File: src/rtl/sevenseg_capture.sv
// sevenseg_capture: receive-side monitor for a multiplexed 4-digit
// seven-segment bus. It synchronises seg/an, waits for each digit's dwell
// to settle, decodes the segment pattern back to a BCD nibble and publishes
// the reconstructed {d3,d2,d1,d0} value once all four digits are captured.
//
// Optional build macro: SEVENSEG_CAPTURE_ERR_EN
//   defined   : unrecognised patterns set the sticky decode_err flag and the
//               frame containing them is dropped at mask completion.
//   undefined : decode_err is tied low and nibble E is published normally.
//
// Output handshake: value_valid is a single-cycle strobe with no
// backpressure; value changes only in a strobe cycle and holds until the
// next one. frame_cnt changes in the same cycle as the strobe.

module sevenseg_capture #(
    parameter int SEG_ACTIVE_LOW = 1,
    parameter int AN_ACTIVE_LOW  = 1,
    parameter int BIT_REVERSE    = 1,
    parameter int SETTLE_CYCLES  = 64
) (
    input  logic        clk,
    input  logic        rst_n,
    input  logic [6:0]  seg,
    input  logic [3:0]  an,
    output logic [15:0] value,
    output logic        value_valid,
    output logic [7:0]  frame_cnt,
    output logic        decode_err,
    output logic [1:0]  dbg_state
);

    typedef enum logic [1:0] {
        S_IDLE   = 2'd0,
        S_SETTLE = 2'd1,
        S_HOLD   = 2'd2
    } state_t;

    // Raw levels meaning "nothing lit", so the synchronisers come out of
    // reset looking like a dark display rather than all segments/anodes on.
    localparam logic [6:0]  SEG_IDLE_RAW  = (SEG_ACTIVE_LOW != 0) ? 7'h7F : 7'h00;
    localparam logic [3:0]  AN_IDLE_RAW   = (AN_ACTIVE_LOW  != 0) ? 4'hF  : 4'h0;
    localparam logic [15:0] SETTLE_TARGET = 16'(SETTLE_CYCLES);

    // ------------------------------------------------------------------
    // Input synchronisers
    // ------------------------------------------------------------------
    logic [6:0] seg_s1_q, seg_s2_q;
    logic [3:0] an_s1_q, an_s2_q;

    // Two-flop synchronisers for the asynchronous segment and anode lines.
    always_ff @(posedge clk or negedge rst_n) begin
        if (!rst_n) begin
            seg_s1_q <= SEG_IDLE_RAW;
            seg_s2_q <= SEG_IDLE_RAW;
            an_s1_q  <= AN_IDLE_RAW;
            an_s2_q  <= AN_IDLE_RAW;
        end else begin
            seg_s1_q <= seg;
            seg_s2_q <= seg_s1_q;
            an_s1_q  <= an;
            an_s2_q  <= an_s1_q;
        end
    end

    // ------------------------------------------------------------------
    // Polarity and bit-order normalisation
    // ------------------------------------------------------------------
    logic [6:0] seg_pol;
    logic [6:0] seg_canon;   // bit 6 = a ... bit 0 = g
    logic [3:0] an_act;      // 1 = anode active

    // Fold the configured polarities away and put segments in {a..g} order.
    always_comb begin
        seg_pol   = (SEG_ACTIVE_LOW != 0) ? ~seg_s2_q : seg_s2_q;
        an_act    = (AN_ACTIVE_LOW  != 0) ? ~an_s2_q  : an_s2_q;
        seg_canon = 7'b0;
        for (int i = 0; i < 7; i++) begin
            seg_canon[i] = (BIT_REVERSE != 0) ? seg_pol[6 - i] : seg_pol[i];
        end
    end

    // ------------------------------------------------------------------
    // Anode decode: exactly one active anode is a valid digit select
    // ------------------------------------------------------------------
    logic       an_valid;
    logic [1:0] an_idx;

    // One-hot check and index extraction for the active anode.
    always_comb begin
        an_valid = 1'b0;
        an_idx   = 2'd0;
        case (an_act)
            4'b0001: begin an_valid = 1'b1; an_idx = 2'd0; end
            4'b0010: begin an_valid = 1'b1; an_idx = 2'd1; end
            4'b0100: begin an_valid = 1'b1; an_idx = 2'd2; end
            4'b1000: begin an_valid = 1'b1; an_idx = 2'd3; end
            default: begin an_valid = 1'b0; an_idx = 2'd0; end
        endcase
    end

    // ------------------------------------------------------------------
    // Reverse segment LUT
    // ------------------------------------------------------------------
    logic [3:0] nib;
    logic       code_err;

    // Map a canonical segment pattern back to its nibble; unknown -> E.
    always_comb begin
        code_err = 1'b0;
        nib      = 4'hE;
        case (seg_canon)
            7'b1111110: nib = 4'h0;
            7'b0110000: nib = 4'h1;
            7'b1101101: nib = 4'h2;
            7'b1111001: nib = 4'h3;
            7'b0110011: nib = 4'h4;
            7'b1011011: nib = 4'h5;
            7'b1011111: nib = 4'h6;
            7'b1110000: nib = 4'h7;
            7'b1111111: nib = 4'h8;
            7'b1111011: nib = 4'h9;
            7'b0000000: nib = 4'hF;
            default: begin
                nib      = 4'hE;
                code_err = 1'b1;
            end
        endcase
    end

    // ------------------------------------------------------------------
    // Dwell tracking FSM
    // ------------------------------------------------------------------
    state_t      state_q, state_d;
    logic [15:0] cnt_q, cnt_d;
    logic [3:0]  an_prev_q;
    logic [6:0]  seg_prev_q;
    logic        stable;
    logic        an_changed;
    logic        capture;

    assign an_changed = (an_act != an_prev_q);
    assign stable     = !an_changed && (seg_canon == seg_prev_q);
    assign dbg_state  = state_q;

    // State, settle counter and previous-cycle view of the normalised bus.
    always_ff @(posedge clk or negedge rst_n) begin
        if (!rst_n) begin
            state_q    <= S_IDLE;
            cnt_q      <= 16'd0;
            an_prev_q  <= 4'd0;
            seg_prev_q <= 7'd0;
        end else begin
            state_q    <= state_d;
            cnt_q      <= cnt_d;
            an_prev_q  <= an_act;
            seg_prev_q <= seg_canon;
        end
    end

    // Next-state logic. Stability includes the anode, so an anode change on
    // the cycle the count would complete reloads instead of capturing.
    always_comb begin
        state_d = state_q;
        cnt_d   = cnt_q;
        capture = 1'b0;
        case (state_q)
            S_IDLE: begin
                if (an_valid) begin
                    state_d = S_SETTLE;
                    cnt_d   = 16'd1;
                end
            end
            S_SETTLE: begin
                if (!an_valid) begin
                    state_d = S_IDLE;
                end else if (!stable) begin
                    cnt_d = 16'd1;
                end else if (cnt_q == SETTLE_TARGET - 16'd1) begin
                    cnt_d   = SETTLE_TARGET;
                    capture = 1'b1;
                    state_d = S_HOLD;
                end else begin
                    cnt_d = cnt_q + 16'd1;
                end
            end
            S_HOLD: begin
                // One capture per dwell: only an anode change leaves HOLD.
                if (an_changed) begin
                    if (an_valid) begin
                        state_d = S_SETTLE;
                        cnt_d   = 16'd1;
                    end else begin
                        state_d = S_IDLE;
                    end
                end
            end
            default: begin
                state_d = S_IDLE;
            end
        endcase
    end

    // ------------------------------------------------------------------
    // Digit registers, capture mask and frame publish
    // ------------------------------------------------------------------
    logic [15:0] digits_q, digits_d;
    logic [3:0]  mask_q, mask_d;
    logic [3:0]  cap_bit;
    logic        publish;
    logic        pub_ok;
    logic [15:0] value_q, value_d;
    logic        valid_q, valid_d;
    logic [7:0]  fcnt_q, fcnt_d;

    assign cap_bit = capture ? (4'b0001 << an_idx) : 4'b0000;
    assign publish = (mask_q == 4'hF);

    // Digit overwrite, mask accumulation and publish of a completed frame.
    // A capture landing in the publish cycle starts the next frame's mask.
    always_comb begin
        digits_d = digits_q;
        for (int i = 0; i < 4; i++) begin
            if (cap_bit[i]) begin
                digits_d[4*i +: 4] = nib;
            end
        end
        mask_d  = publish ? cap_bit : (mask_q | cap_bit);
        value_d = pub_ok ? digits_q : value_q;
        valid_d = pub_ok;
        fcnt_d  = pub_ok ? fcnt_q + 8'd1 : fcnt_q;
    end

    // Frame datapath registers.
    always_ff @(posedge clk or negedge rst_n) begin
        if (!rst_n) begin
            digits_q <= 16'hFFFF;
            mask_q   <= 4'd0;
            value_q  <= 16'hFFFF;
            valid_q  <= 1'b0;
            fcnt_q   <= 8'd0;
        end else begin
            digits_q <= digits_d;
            mask_q   <= mask_d;
            value_q  <= value_d;
            valid_q  <= valid_d;
            fcnt_q   <= fcnt_d;
        end
    end

`ifdef SEVENSEG_CAPTURE_ERR_EN
    logic err_q, err_d;
    logic bad_q, bad_d;
    logic cap_err;

    assign cap_err = capture && code_err;

    // Sticky error flag and per-frame bad marker, cleared at mask completion.
    always_comb begin
        err_d  = err_q | cap_err;
        bad_d  = publish ? cap_err : (bad_q | cap_err);
        pub_ok = publish && !bad_q;
    end

    // Error state registers.
    always_ff @(posedge clk or negedge rst_n) begin
        if (!rst_n) begin
            err_q <= 1'b0;
            bad_q <= 1'b0;
        end else begin
            err_q <= err_d;
            bad_q <= bad_d;
        end
    end

    assign decode_err = err_q;
`else
    logic code_err_unused;

    assign code_err_unused = code_err;
    assign pub_ok          = publish;
    assign decode_err      = 1'b0;
`endif

    assign value       = value_q;
    assign value_valid = valid_q;
    assign frame_cnt   = fcnt_q;

endmodule
File: config.mk
export PLATFORM = asap7
export DESIGN_NAME = sevenseg_capture
export DESIGN_NICKNAME = d
export VERILOG_FILES = /design/src/rtl/sevenseg_capture.sv
export SDC_FILE = /design/constraint.sdc
export NUM_CORES = 1
export LEC_CHECK = 0
export BUFFER_PORTS_ARGS = -buffer_cell BUFx2_ASAP7_75t_R
export CAP_MARGIN = 20
export CORE_ASPECT_RATIO = 1.25
export CORE_MARGIN = 1
export CORE_UTILIZATION = 54
export CORNER = WC
export DETAILED_ROUTE_END_ITERATION = 8
export GPL_TIMING_DRIVEN = 1
export PLACE_DENSITY = 0.88
export SKIP_CTS_REPAIR_TIMING = 1
export SLEW_MARGIN = 15
export SYNTH_ARGS = -nofsm -noshare
export SYNTH_HDL_FRONTEND = slang
export SYNTH_SLANG_ARGS = --single-unit
File: constraint.sdc
# times in ps, capacitances in fF
create_clock -name clk -period 450 [get_ports clk]
set_clock_uncertainty 10 [all_clocks]
set_input_delay 67.5 -clock clk [delete_from_list [all_inputs] [get_ports clk]]
set_output_delay 67.5 -clock clk [all_outputs]
set_load 2 [all_outputs]
File: asap7_excerpts/config.mk
# From asap7/config.mk (excerpt)
# A value set with ?= is a default, which the design's own settings replace.
export DONT_USE_CELLS          = *x1p*_ASAP7* *xp*_ASAP7*
export DONT_USE_CELLS          += SDF* ICG*
export PLACE_DENSITY ?= 0.60
export MIN_ROUTING_LAYER       ?= M2
export MIN_CLK_ROUTING_LAYER   ?= M4
export MAX_ROUTING_LAYER       ?= M7
File: asap7_excerpts/tech.lef
# From asap7/lef/asap7_tech_1x_201209.lef (excerpt)
LAYER M1
  TYPE ROUTING ;
  DIRECTION VERTICAL ;
  PITCH 0.036 ;
  WIDTH 0.018 ;
END M1
LAYER M2
  TYPE ROUTING ;
  DIRECTION HORIZONTAL ;
  WIDTH 0.018 ;
  PITCH 0.045 0.036 ;
END M2
LAYER M3
  TYPE ROUTING ;
  DIRECTION VERTICAL ;
  PITCH 0.036 ;
  WIDTH 0.018 ;
END M3
LAYER M4
  TYPE ROUTING ;
  DIRECTION HORIZONTAL ;
  PITCH 0.048 ;
  WIDTH 0.024 ;
END M4
LAYER M5
  TYPE ROUTING ;
  DIRECTION VERTICAL ;
  PITCH 0.048 ;
  WIDTH 0.024 ;
END M5
LAYER M6
  TYPE ROUTING ;
  DIRECTION HORIZONTAL ;
  PITCH 0.064 ;
  WIDTH 0.032 ;
END M6
LAYER M7
  TYPE ROUTING ;
  DIRECTION VERTICAL ;
  PITCH 0.064 ;
  WIDTH 0.032 ;
  TYPE ROUTING ;
  DIRECTION VERTICAL ;
END M7
# From asap7/lef/asap7sc7p5t_28_R_1x_220121a.lef (excerpt)
SITE asap7sc7p5t
  CLASS CORE ;
  SIZE 0.054 BY 0.270 ;
END asap7sc7p5t
File: asap7_excerpts/setRC.tcl
# From asap7/setRC.tcl (excerpt)
# kohm/um and fF/um, for estimates until the routed wires are extracted.
set_layer_rc -layer M2 -resistance 4.62311E-02 -capacitance 1.84542E-01
set_layer_rc -layer M3 -resistance 3.63251E-02 -capacitance 1.53955E-01
set_layer_rc -layer M4 -resistance 2.03083E-02 -capacitance 1.89434E-01
set_layer_rc -layer M5 -resistance 1.93005E-02 -capacitance 1.71593E-01
set_layer_rc -layer M6 -resistance 1.18619E-02 -capacitance 1.76146E-01
set_layer_rc -layer M7 -resistance 1.25311E-02 -capacitance 1.47030E-01
set_wire_rc -signal -resistance 3.23151E-02 -capacitance 1.73323E-01
set_wire_rc -clock -resistance 5.13971E-02 -capacitance 1.44549E-01
File: asap7_excerpts/cells.lib
/* Excerpt of the cell library that the flow read, with its values unchanged. It holds, for a
   selection of cell families, the type with the most instances after synthesis. It also covers part
   of the worst setup path after synthesis. Delay tables are given for some arcs of that path, cut
   to the rows and columns near its slews and loads. Of an arc's conditions, only those that set its
   delay on the path are kept. Units and nominal conditions, the same in each file, are given once.
   Other cells, attributes and tables are omitted. */
/* asap7/lib/NLDM/asap7sc7p5t_AO_RVT_SS_nldm_211120.lib.gz */
library (asap7sc7p5t_AO_RVT_SS_nldm_211120) {
  delay_model : table_lookup;
  capacitive_load_unit (1,ff);
  leakage_power_unit : "1pW";
  time_unit : "1ps";
  voltage_unit : "1V";
  nom_temperature : 100;
  nom_voltage : 0.63;
  operating_conditions (PVT_0P63V_100C) {
    process : 1;
    temperature : 100;
    voltage : 0.63;
  }
  lu_table_template (delay_template_7x7_x1) {
    variable_1 : input_net_transition;
    variable_2 : total_output_net_capacitance;
  }
  cell (AO221x1_ASAP7_75t_R) {
    area : 0.1458;
    pin (Y) {
      direction : output;
      function : "(A1 * A2) + (B1 * B2) + (C)";
      max_capacitance : 46.08;
      timing () {
        related_pin : "C";
        timing_sense : positive_unate;
        timing_type : combinational;
        when : "(A1 * !A2 * B1 * !B2)";
        cell_fall (delay_template_7x7_x1) {
          index_1 ("10, 20");
          index_2 ("0.72, 1.44");
          values ( \
            "45.744, 51.2952", \
            "47.9478, 53.4969" \
          );
        }
      }
    }
    pin (A1) {
      direction : input;
      capacitance : 0.437155;
      rise_capacitance : 0.434319;
      fall_capacitance : 0.437155;
    }
    pin (A2) {
      direction : input;
      capacitance : 0.404668;
      rise_capacitance : 0.403759;
      fall_capacitance : 0.404668;
    }
    pin (B1) {
      direction : input;
      capacitance : 0.483656;
      rise_capacitance : 0.483545;
      fall_capacitance : 0.483656;
    }
    pin (B2) {
      direction : input;
      capacitance : 0.451061;
      rise_capacitance : 0.451061;
      fall_capacitance : 0.44697;
    }
    pin (C) {
      direction : input;
      capacitance : 0.447895;
      rise_capacitance : 0.443705;
      fall_capacitance : 0.447895;
    }
  }
}
/* asap7/lib/NLDM/asap7sc7p5t_INVBUF_RVT_SS_nldm_220122.lib.gz */
library (asap7sc7p5t_INVBUF_RVT_SS_nldm_211120) {
  lu_table_template (delay_template_7x7_x1) {
    variable_1 : input_net_transition;
    variable_2 : total_output_net_capacitance;
  }
  cell (BUFx6f_ASAP7_75t_R) {
    area : 0.1458;
    pin (Y) {
      direction : output;
      function : "A";
      max_capacitance : 184.32;
      timing () {
        related_pin : "A";
        timing_sense : positive_unate;
        timing_type : combinational;
        cell_fall (delay_template_7x7_x1) {
          index_1 ("10, 20, 40, 80");
          index_2 ("2.88, 5.76, 11.52");
          values ( \
            "25.3251, 28.6431, 34.2268", \
            "28.8082, 32.1925, 37.8381", \
            "35.6888, 39.0962, 44.7122", \
            "45.8207, 49.4843, 55.4354" \
          );
        }
      }
    }
    pin (A) {
      direction : input;
      capacitance : 1.11924;
      rise_capacitance : 1.11924;
      fall_capacitance : 1.11802;
    }
  }
  cell (INVx1_ASAP7_75t_R) {
    area : 0.04374;
    leakage_power () {
      value : 707.158;
    }
    pin (Y) {
      direction : output;
      function : "!A";
      max_capacitance : 46.08;
    }
    pin (A) {
      direction : input;
      capacitance : 0.578766;
      rise_capacitance : 0.578766;
      fall_capacitance : 0.578112;
    }
  }
}
/* asap7/lib/NLDM/asap7sc7p5t_SEQ_RVT_SS_nldm_220123.lib */
library (asap7sc7p5t_SEQ_RVT_SS_nldm_220123) {
  lu_table_template (delay_template_7x7) {
    variable_1 : input_net_transition;
    variable_2 : total_output_net_capacitance;
  }
  cell (DFFASRHQNx1_ASAP7_75t_R) {
    area : 0.37908;
    leakage_power () {
      value : 4004.39;
    }
    pin (QN) {
      direction : output;
      function : "IQN";
      max_capacitance : 46.08;
      timing () {
        related_pin : "CLK";
        timing_sense : non_unate;
        timing_type : rising_edge;
        cell_fall (delay_template_7x7) {
          index_1 ("5, 10, 20");
          index_2 ("1.44, 2.88");
          values ( \
            "89.6984, 103.894", \
            "91.5516, 105.75", \
            "95.2297, 109.433" \
          );
        }
      }
    }
    pin (CLK) {
      direction : input;
      capacitance : 0.433982;
      rise_capacitance : 0.433982;
      fall_capacitance : 0.433396;
    }
    pin (D) {
      direction : input;
      capacitance : 0.527811;
      rise_capacitance : 0.527811;
      fall_capacitance : 0.521693;
    }
    pin (RESETN) {
      direction : input;
      capacitance : 0.704025;
      rise_capacitance : 0.704025;
      fall_capacitance : 0.701066;
    }
    pin (SETN) {
      direction : input;
      capacitance : 1.02641;
      rise_capacitance : 1.02641;
      fall_capacitance : 1.0259;
    }
    ff (IQN,IQNN) {
      clear : "!SETN";
      clocked_on : "CLK";
      next_state : "!D";
      preset : "!RESETN";
    }
  }
}
/* asap7/lib/NLDM/asap7sc7p5t_SIMPLE_RVT_SS_nldm_211120.lib.gz */
library (asap7sc7p5t_SIMPLE_RVT_SS_nldm_211120) {
  lu_table_template (delay_template_7x7_x1) {
    variable_1 : input_net_transition;
    variable_2 : total_output_net_capacitance;
  }
  cell (AND5x1_ASAP7_75t_R) {
    area : 0.11664;
    pin (Y) {
      direction : output;
      function : "(A * B * C * D * E)";
      max_capacitance : 368.64;
      timing () {
        related_pin : "D";
        timing_sense : positive_unate;
        timing_type : combinational;
        cell_fall (delay_template_7x7_x1) {
          index_1 ("20, 40, 80");
          index_2 ("5.76, 11.52");
          values ( \
            "62.8315, 91.0176", \
            "70.1828, 98.3642", \
            "82.8294, 111.037" \
          );
        }
      }
    }
    pin (A) {
      direction : input;
      capacitance : 0.481024;
      rise_capacitance : 0.479277;
      fall_capacitance : 0.481024;
    }
    pin (B) {
      direction : input;
      capacitance : 0.433086;
      rise_capacitance : 0.433086;
      fall_capacitance : 0.423627;
    }
    pin (C) {
      direction : input;
      capacitance : 0.431762;
      rise_capacitance : 0.431762;
      fall_capacitance : 0.420615;
    }
    pin (D) {
      direction : input;
      capacitance : 0.431474;
      rise_capacitance : 0.431474;
      fall_capacitance : 0.420947;
    }
    pin (E) {
      direction : input;
      capacitance : 0.469494;
      rise_capacitance : 0.469494;
      fall_capacitance : 0.456673;
    }
  }
  cell (NAND2x1_ASAP7_75t_R) {
    area : 0.08748;
    leakage_power () {
      value : 1019.9;
    }
    pin (Y) {
      direction : output;
      function : "(!A) + (!B)";
      max_capacitance : 46.08;
    }
    pin (A) {
      direction : input;
      capacitance : 0.924899;
      rise_capacitance : 0.924899;
      fall_capacitance : 0.89242;
    }
    pin (B) {
      direction : input;
      capacitance : 0.924444;
      rise_capacitance : 0.924352;
      fall_capacitance : 0.924444;
    }
  }
}
* Word-level counts from Yosys, hierarchy flattened
Index checks and enable logic that the tools add are counted.
Cells by class: bitwise gates (word level) 3, reductions and logical operators 8, eq/ne operators 25, mux-type cells 22, add/sub/neg operators 2, shifts and indexed selects 1
Operators by type and width (number):
- 16-bit two-way mux | 5
- 7-bit equality test, second input constant | 8
- 16-bit one-hot mux with 3 select lines | 1
- 4-bit one-hot mux with 11 select lines | 1
- 16-bit by 1-bit adder with 16-bit output, second input constant | 1
- 16-bit by 6-bit equality test with 1-bit output, second input constant | 1
- 7-bit by 6-bit equality test with 1-bit output, second input constant | 2
- 2-bit one-hot mux with 3 select lines | 2
- 2-bit two-way mux | 5
- 8-bit by 1-bit adder with 8-bit output, second input constant | 1
- 4-bit equality test, second input constant | 2
- 4-bit two-way mux | 2
- 7-bit equality test | 1
- 7-bit zero test | 1
- 7-bit inverter | 1
- 1-bit two-way mux | 6
- 2-bit inequality test, second input constant | 3
- 3-bit inequality test, second input constant | 2
- 4-bit by 1-bit equality test with 1-bit output, second input constant | 1
- 4-bit by 2-bit equality test with 1-bit output, second input constant | 1
- 4-bit by 3-bit equality test with 1-bit output, second input constant | 1
- 4-bit inequality test | 1
- 4-bit inverter | 1
- 4-bit OR | 1
- other kinds (10) | 10
Word-level totals: input port bits 13, output and inout port bits 28, flip-flop bits (word level) 96

* Logic depth before layout (Yosys ltp)
word-level depth 10, depth in mapped cells 9, mapped depth without buffers 6

* Worst setup path after synthesis
No wires, ideal clock.
path kind reg2reg, start point reg an_s2_q[0], end point reg cnt_q[11], library setup time 33.2 ps, buffers on the path 2, arrival time 447.2 ps, stages on the path, launching flop included 9, setup slack -40.4 ps, required time 406.8 ps, cell sequence DFFASRHQNx1 -> BUFx6f -> XOR2x1 -> AND5x1 -> AO221x1 -> BUFx6f -> OR4x1 -> XOR2x2 -> AND2x4
Between the ends: cells in the longest elaborated chain, start to end 7, elaborated cells on any way between the ends 18
RTL lines:
- start, declared | line 48 | logic [3:0] an_s1_q, an_s2_q;
- start signal, assigned | line 61 | an_s2_q <= an_s1_q;
- 4-bit inverter (*) | line 75 | an_act = (AN_ACTIVE_LOW != 0) ? ~an_s2_q : an_s2_q;
- 4-bit equality test, or another cell as far along | line 92 | case (an_act)
- 4-bit OR reduction (no source line) / 1-bit zero test (equally long branches)
- 1-bit two-way mux / 1-bit logical AND (equally long branches) | line 92, 142
- 16-bit two-way mux, on equally long branches (2 in series)
- 16-bit one-hot mux with 3 select lines | line 166 | case (state_q)
- end signal, assigned | line 154 | cnt_q <= cnt_d;
- end, declared | line 134 | logic [15:0] cnt_q, cnt_d;
Every way passes the cells marked *; elsewhere a longest branch is shown, timed or not. The select of a mux whose other input is x is not followed. A chain may end at the register's enable or synchronous reset.

* Worst setup path after layout
start point reg an_s2_q[1], end point reg cnt_q[14]
Same word-level chain as after synthesis.

* The excerpt's cells in the synthesized netlist
Instances and area:
- DFFASRHQNx1 | number 96, area 36.392 um^2
- NAND2x1 | number 48, area 4.199 um^2
- INVx1 | number 48, area 2.100 um^2
- BUFx6f | number 4, area 0.583 um^2
- AO221x1 | number 2, area 0.292 um^2
- AND5x1 | number 2, area 0.233 um^2
- other types (37) | number 184, area 20.077 um^2
- total | number 384, area 63.875 um^2

* Slew, load and delay along the worst setup path after synthesis
No wires, ideal clock.
Start of the path: path kind reg2reg, launch clock arrival 0.0 ps
Arcs:
- DFFASRHQNx1 | timing arc CLK->QN, transitions rise->fall, slew at the input 0.0 ps, fanout 2, load capacitance 1.64 fF, arc delay 89.8 ps, arrival at the output 89.8 ps
- BUFx6f | timing arc A->Y, transitions fall->fall, slew at the input 47.0 ps, fanout 7, load capacitance 5.62 fF, arc delay 40.7 ps, arrival at the output 130.6 ps
- XOR2x1 | timing arc B->Y, transitions fall->fall, slew at the input 17.8 ps, fanout 2, load capacitance 0.92 fF, arc delay 38.1 ps, arrival at the output 168.6 ps
- AND5x1 | timing arc D->Y, transitions fall->fall, slew at the input 21.8 ps, fanout 1, load capacitance 0.45 fF, arc delay 37.5 ps, arrival at the output 206.1 ps
- AO221x1 | timing arc C->Y, transitions fall->fall, slew at the input 11.7 ps, fanout 1, load capacitance 1.12 fF, arc delay 49.2 ps, arrival at the output 255.3 ps
- BUFx6f | timing arc A->Y, transitions fall->fall, slew at the input 23.2 ps, fanout 8, load capacitance 5.67 fF, arc delay 33.2 ps, arrival at the output 288.5 ps
- OR4x1 | timing arc C->Y, transitions fall->fall, slew at the input 17.0 ps, fanout 4, load capacitance 2.78 fF, arc delay 73.8 ps, arrival at the output 362.3 ps
- XOR2x2 | timing arc B->Y, transitions fall->rise, slew at the input 43.6 ps, fanout 1, load capacitance 0.91 fF, arc delay 58.6 ps, arrival at the output 421.0 ps
- AND2x4 | timing arc B->Y, transitions rise->rise, slew at the input 17.3 ps, fanout 1, load capacitance 0.53 fF, arc delay 26.2 ps, arrival at the output 447.2 ps
End of the path: arrival time 447.2 ps, required time 406.8 ps, setup slack -40.4 ps

==> out/results.ini <==
[critical_path]
start_kind = flop
path_max_fanout = 6
path_class = reg2reg
endpoint = cnt_q[14]
cp.required_ps = 509
cp-end-kind = flop
reg2reg_from = an_s2_q[1]
rrSetupSlack_ps = -58
arrival_ps = 566
r2r_end = cnt_q[14]
worstSetupStartpoint = an_s2_q[1]
ff2ff_path_depth = 8

[final_layout]
layout_common_cells = BUFx2, DFFASRHQNx1, TIEHIx1
nets = 619
syn_to_final_growth_pct = 27.0
fin_area_um2 = 81.1
fin_cells = 699
layout_commonest_cell = BUFx2
n_antenna_cell = 0
final_core_util_pct = 70.6
final_layout_size_suffix_gt1_share_pct = 39.4

[sta]
grt_setup_unrepaired = true
holdWs_ps = 8.04
worstMarginPinSlew_ps = 131
finalHoldViolations = 0
setup_ws_ps = -57.7
fin_crit_ps = 508
setup_viol = 36
slew_headroom_pct = 59.1
max_freq_mhz = 1970
report.final.slew_viol_count = 0
finalCritPeriodShare_pct = 113

[logic_synthesis]
yosys_warnings = 1
ys_ff_latch = 96
synth_area_um2 = 63.9
netlist_instances = 384
yosysSeqAreaShare_pct = 57.0
syn_avg_cell_area_um2 = 0.166
ys.flop_type = DFFASRHQNx1
async_flop_share_pct = 100
yosysUniqueCellTypes = 43

[global_route]
first_global_vias = 3864
grt_first_pass_wirelength_um = 1680
grt.overflow.total = 0
grt_usage_pct = 7.72
grt_max_degree = 38

[drt]
wire_per_inst_um = 1.49
via_per_inst = 5.95
routed-via-count = 4159
drt_iter0_drc = 100
drtAntennaViolNets = 0
drt-total-wl_um = 1050
firstDrtPassIters = 4
drc_errors = 0

[power_and_ir_drop]
switchingPower_uw = 92.0
p_sw_share_pct = 32.2
power.internal_uw = 193
power.share.clock_pct = 39.1
comb_power_share_pct = 14.3
peakVddDrop_uv = 2010
share_seq_of_total_power_pct = 46.6
powerDensity_nw_per_um2 = 3520
p_leak_uw = 0.854

[status]
status = complete, but fails checks
violations = setup timing

[clocking]
cts_root_buf = BUFx4
clock-sinks = 96
cts_buffers = 9
clkTransAtPathRegs_ps = 42
cts_tree = built
clockBufferDepth = 2
clk_latency_ps = 96
htree_levels = 3

[floorplan]
row_count = 44
io_pins = 41
die-width_um = 11.7
core_um2 = 115
initial_core_util_pct = 55.6
dieArea_um2 = 166
dieHeight_um = 14.2

[placed_design]
port_buffers = 39
gp_congestion = 0.546
dp_hpwl_um = 763
dpl-instance-area_um2 = 76.0
pre_cts_ws_ps = -62.8
dp.cells = 645

[job]
max-cap-violations = 0

[worst_hold_path]
whs_path_depth = 3
hold_class = in2reg

-- synthesized netlist by cell type (2+ instances only) --
| cell type | instances | area [µm²] |
|---|---|---|
| OA21x2 | 37 | 3.78 |
| INVx1 | 48 | 2.10 |
| AO221x1 | 2 | 0.292 |
| XNOR2x2 | 6 | 0.962 |
| AND3x2 | 3 | 0.306 |
| INVx2 | 2 | 0.117 |
| AND4x1 | 7 | 0.714 |
| BUFx2 | 8 | 0.583 |
| AND2x2 | 8 | 0.700 |
| NAND2x1 | 48 | 4.20 |
| OA211x2 | 3 | 0.350 |
| BUFx6f | 4 | 0.583 |
| AND3x1 | 15 | 1.31 |
| NOR2x1 | 6 | 0.525 |
| XOR2x1 | 2 | 0.350 |
| AND4x2 | 2 | 0.233 |
| OR4x1 | 10 | 1.02 |
| OR3x1 | 15 | 1.31 |
| BUFx4f | 3 | 0.350 |
| AND5x1 | 2 | 0.233 |
| AOI21x1 | 4 | 0.467 |
| OR4x2 | 4 | 0.467 |
| OR2x2 | 3 | 0.262 |
| OAI21x1 | 8 | 0.933 |
| XNOR2x1 | 2 | 0.350 |
| OR5x1 | 3 | 0.350 |
| BUFx3 | 3 | 0.262 |
| DFFASRHQNx1 | 96 | 36.4 |
| XOR2x2 | 12 | 1.92 |
| AO21x1 | 5 | 0.437 |
-- power groups by stage --
| stage | logic (µW) | registers [µW] | clock network (µW) |
|---|---|---|---|
| after global placement | 34.4 | 137 | 0 |
| after detailed placement | 35.2 | 137 | 0 |
| after global routing | 42.9 | 133 | 118 |
| after CTS | 35.3 | 133 | 113 |
| after floorplan | 23.3 | 138 | 0 |
| final | 40.8 | 133 | 112 |
-- routing by layer --
metal | wire [µm] | global-route usage [%] | up-vias
M5 | 24 | 2.22 | 0
M2 | 335 | 15.5 | 2323
M4 | 87 | 2.65 | 26
M7 | 0 | 0 | -
M3 | 596 | 17.2 | 212
M1 | - | - | 1598
M6 | 0 | 0 | 0
-- critical path: stages, from the launching register on --
cell         delay (ps)
DFFASRHQNx1         119
BUFx2                46
OA21x2               27
AO211x2              38
AO221x1              53
BUFx6f               35
OR4x2                73
XOR2x2               52
AND2x2               28
-- metrics by stage --
stage                     power, µW  TNS, ps
after floorplan                 161     -580
final                           286    -1320
after CTS                       281    -1585
after global routing            295    -1825
after detailed placement        172    -1358
after global placement          171    -1067
-- flip-flops by register name, indices dropped and copies added (netlist names) --
register,count
an_prev_q,4
an_s1_q,4
an_s2_q,4
cnt_q,16
dbg_state,2
digits_q,16
frame_cnt,8
mask_q,4
seg_prev_q,7
seg_s1_q,7
seg_s2_q,7
value,16
value_valid,1
-- cells by family (layout without fill, tap and decap cells) --
| kind of cell | after synthesis | count (layout) | synth area share (%) |
|---|---|---|---|
| XOR/XNOR | 22 | 22 | 5.62 |
| AO/OA/AOI/OAI | 63 | 63 | 10.8 |
| other | 2 | 97 | 0.137 |
| AND/OR/NAND/NOR | 131 | 131 | 19.6 |
| buffers and inverters | 70 | 202 | 6.82 |
| flip-flops | 96 | 96 | 57.0 |
-- worst min path at each step --
| stage | startpoint | endpoint | slack, ps |
|---|---|---|---|
| after CTS | seg[4] | seg_s1_q[4] | -46 |
| after global routing | an[1] | an_s1_q[1] | 0.8 |
| after floorplan | rst_n | an_s1_q[0] | 15 |
| after detailed placement | seg_s1_q[5] | seg_s2_q[5] | 58 |
| after global placement | an_s1_q[3] | an_s2_q[3] | 57 |
| final | an[1] | an_s1_q[1] | 8 |
-- cell type report --
cell class | count | area, µm²
clock buffers | 11 | 1.27
tie cells | 97 | 4.24
well taps | 88 | 2.57
flip-flops and latches | 96 | 36.4
inverters | 50 | 2.23
clock inverters | 5 | 0.671
repair buffers | 136 | 10.6
multi-input cells | 216 | 23.1
fillers | 531 | 33.7
Power figures use the tool's default switching activity.
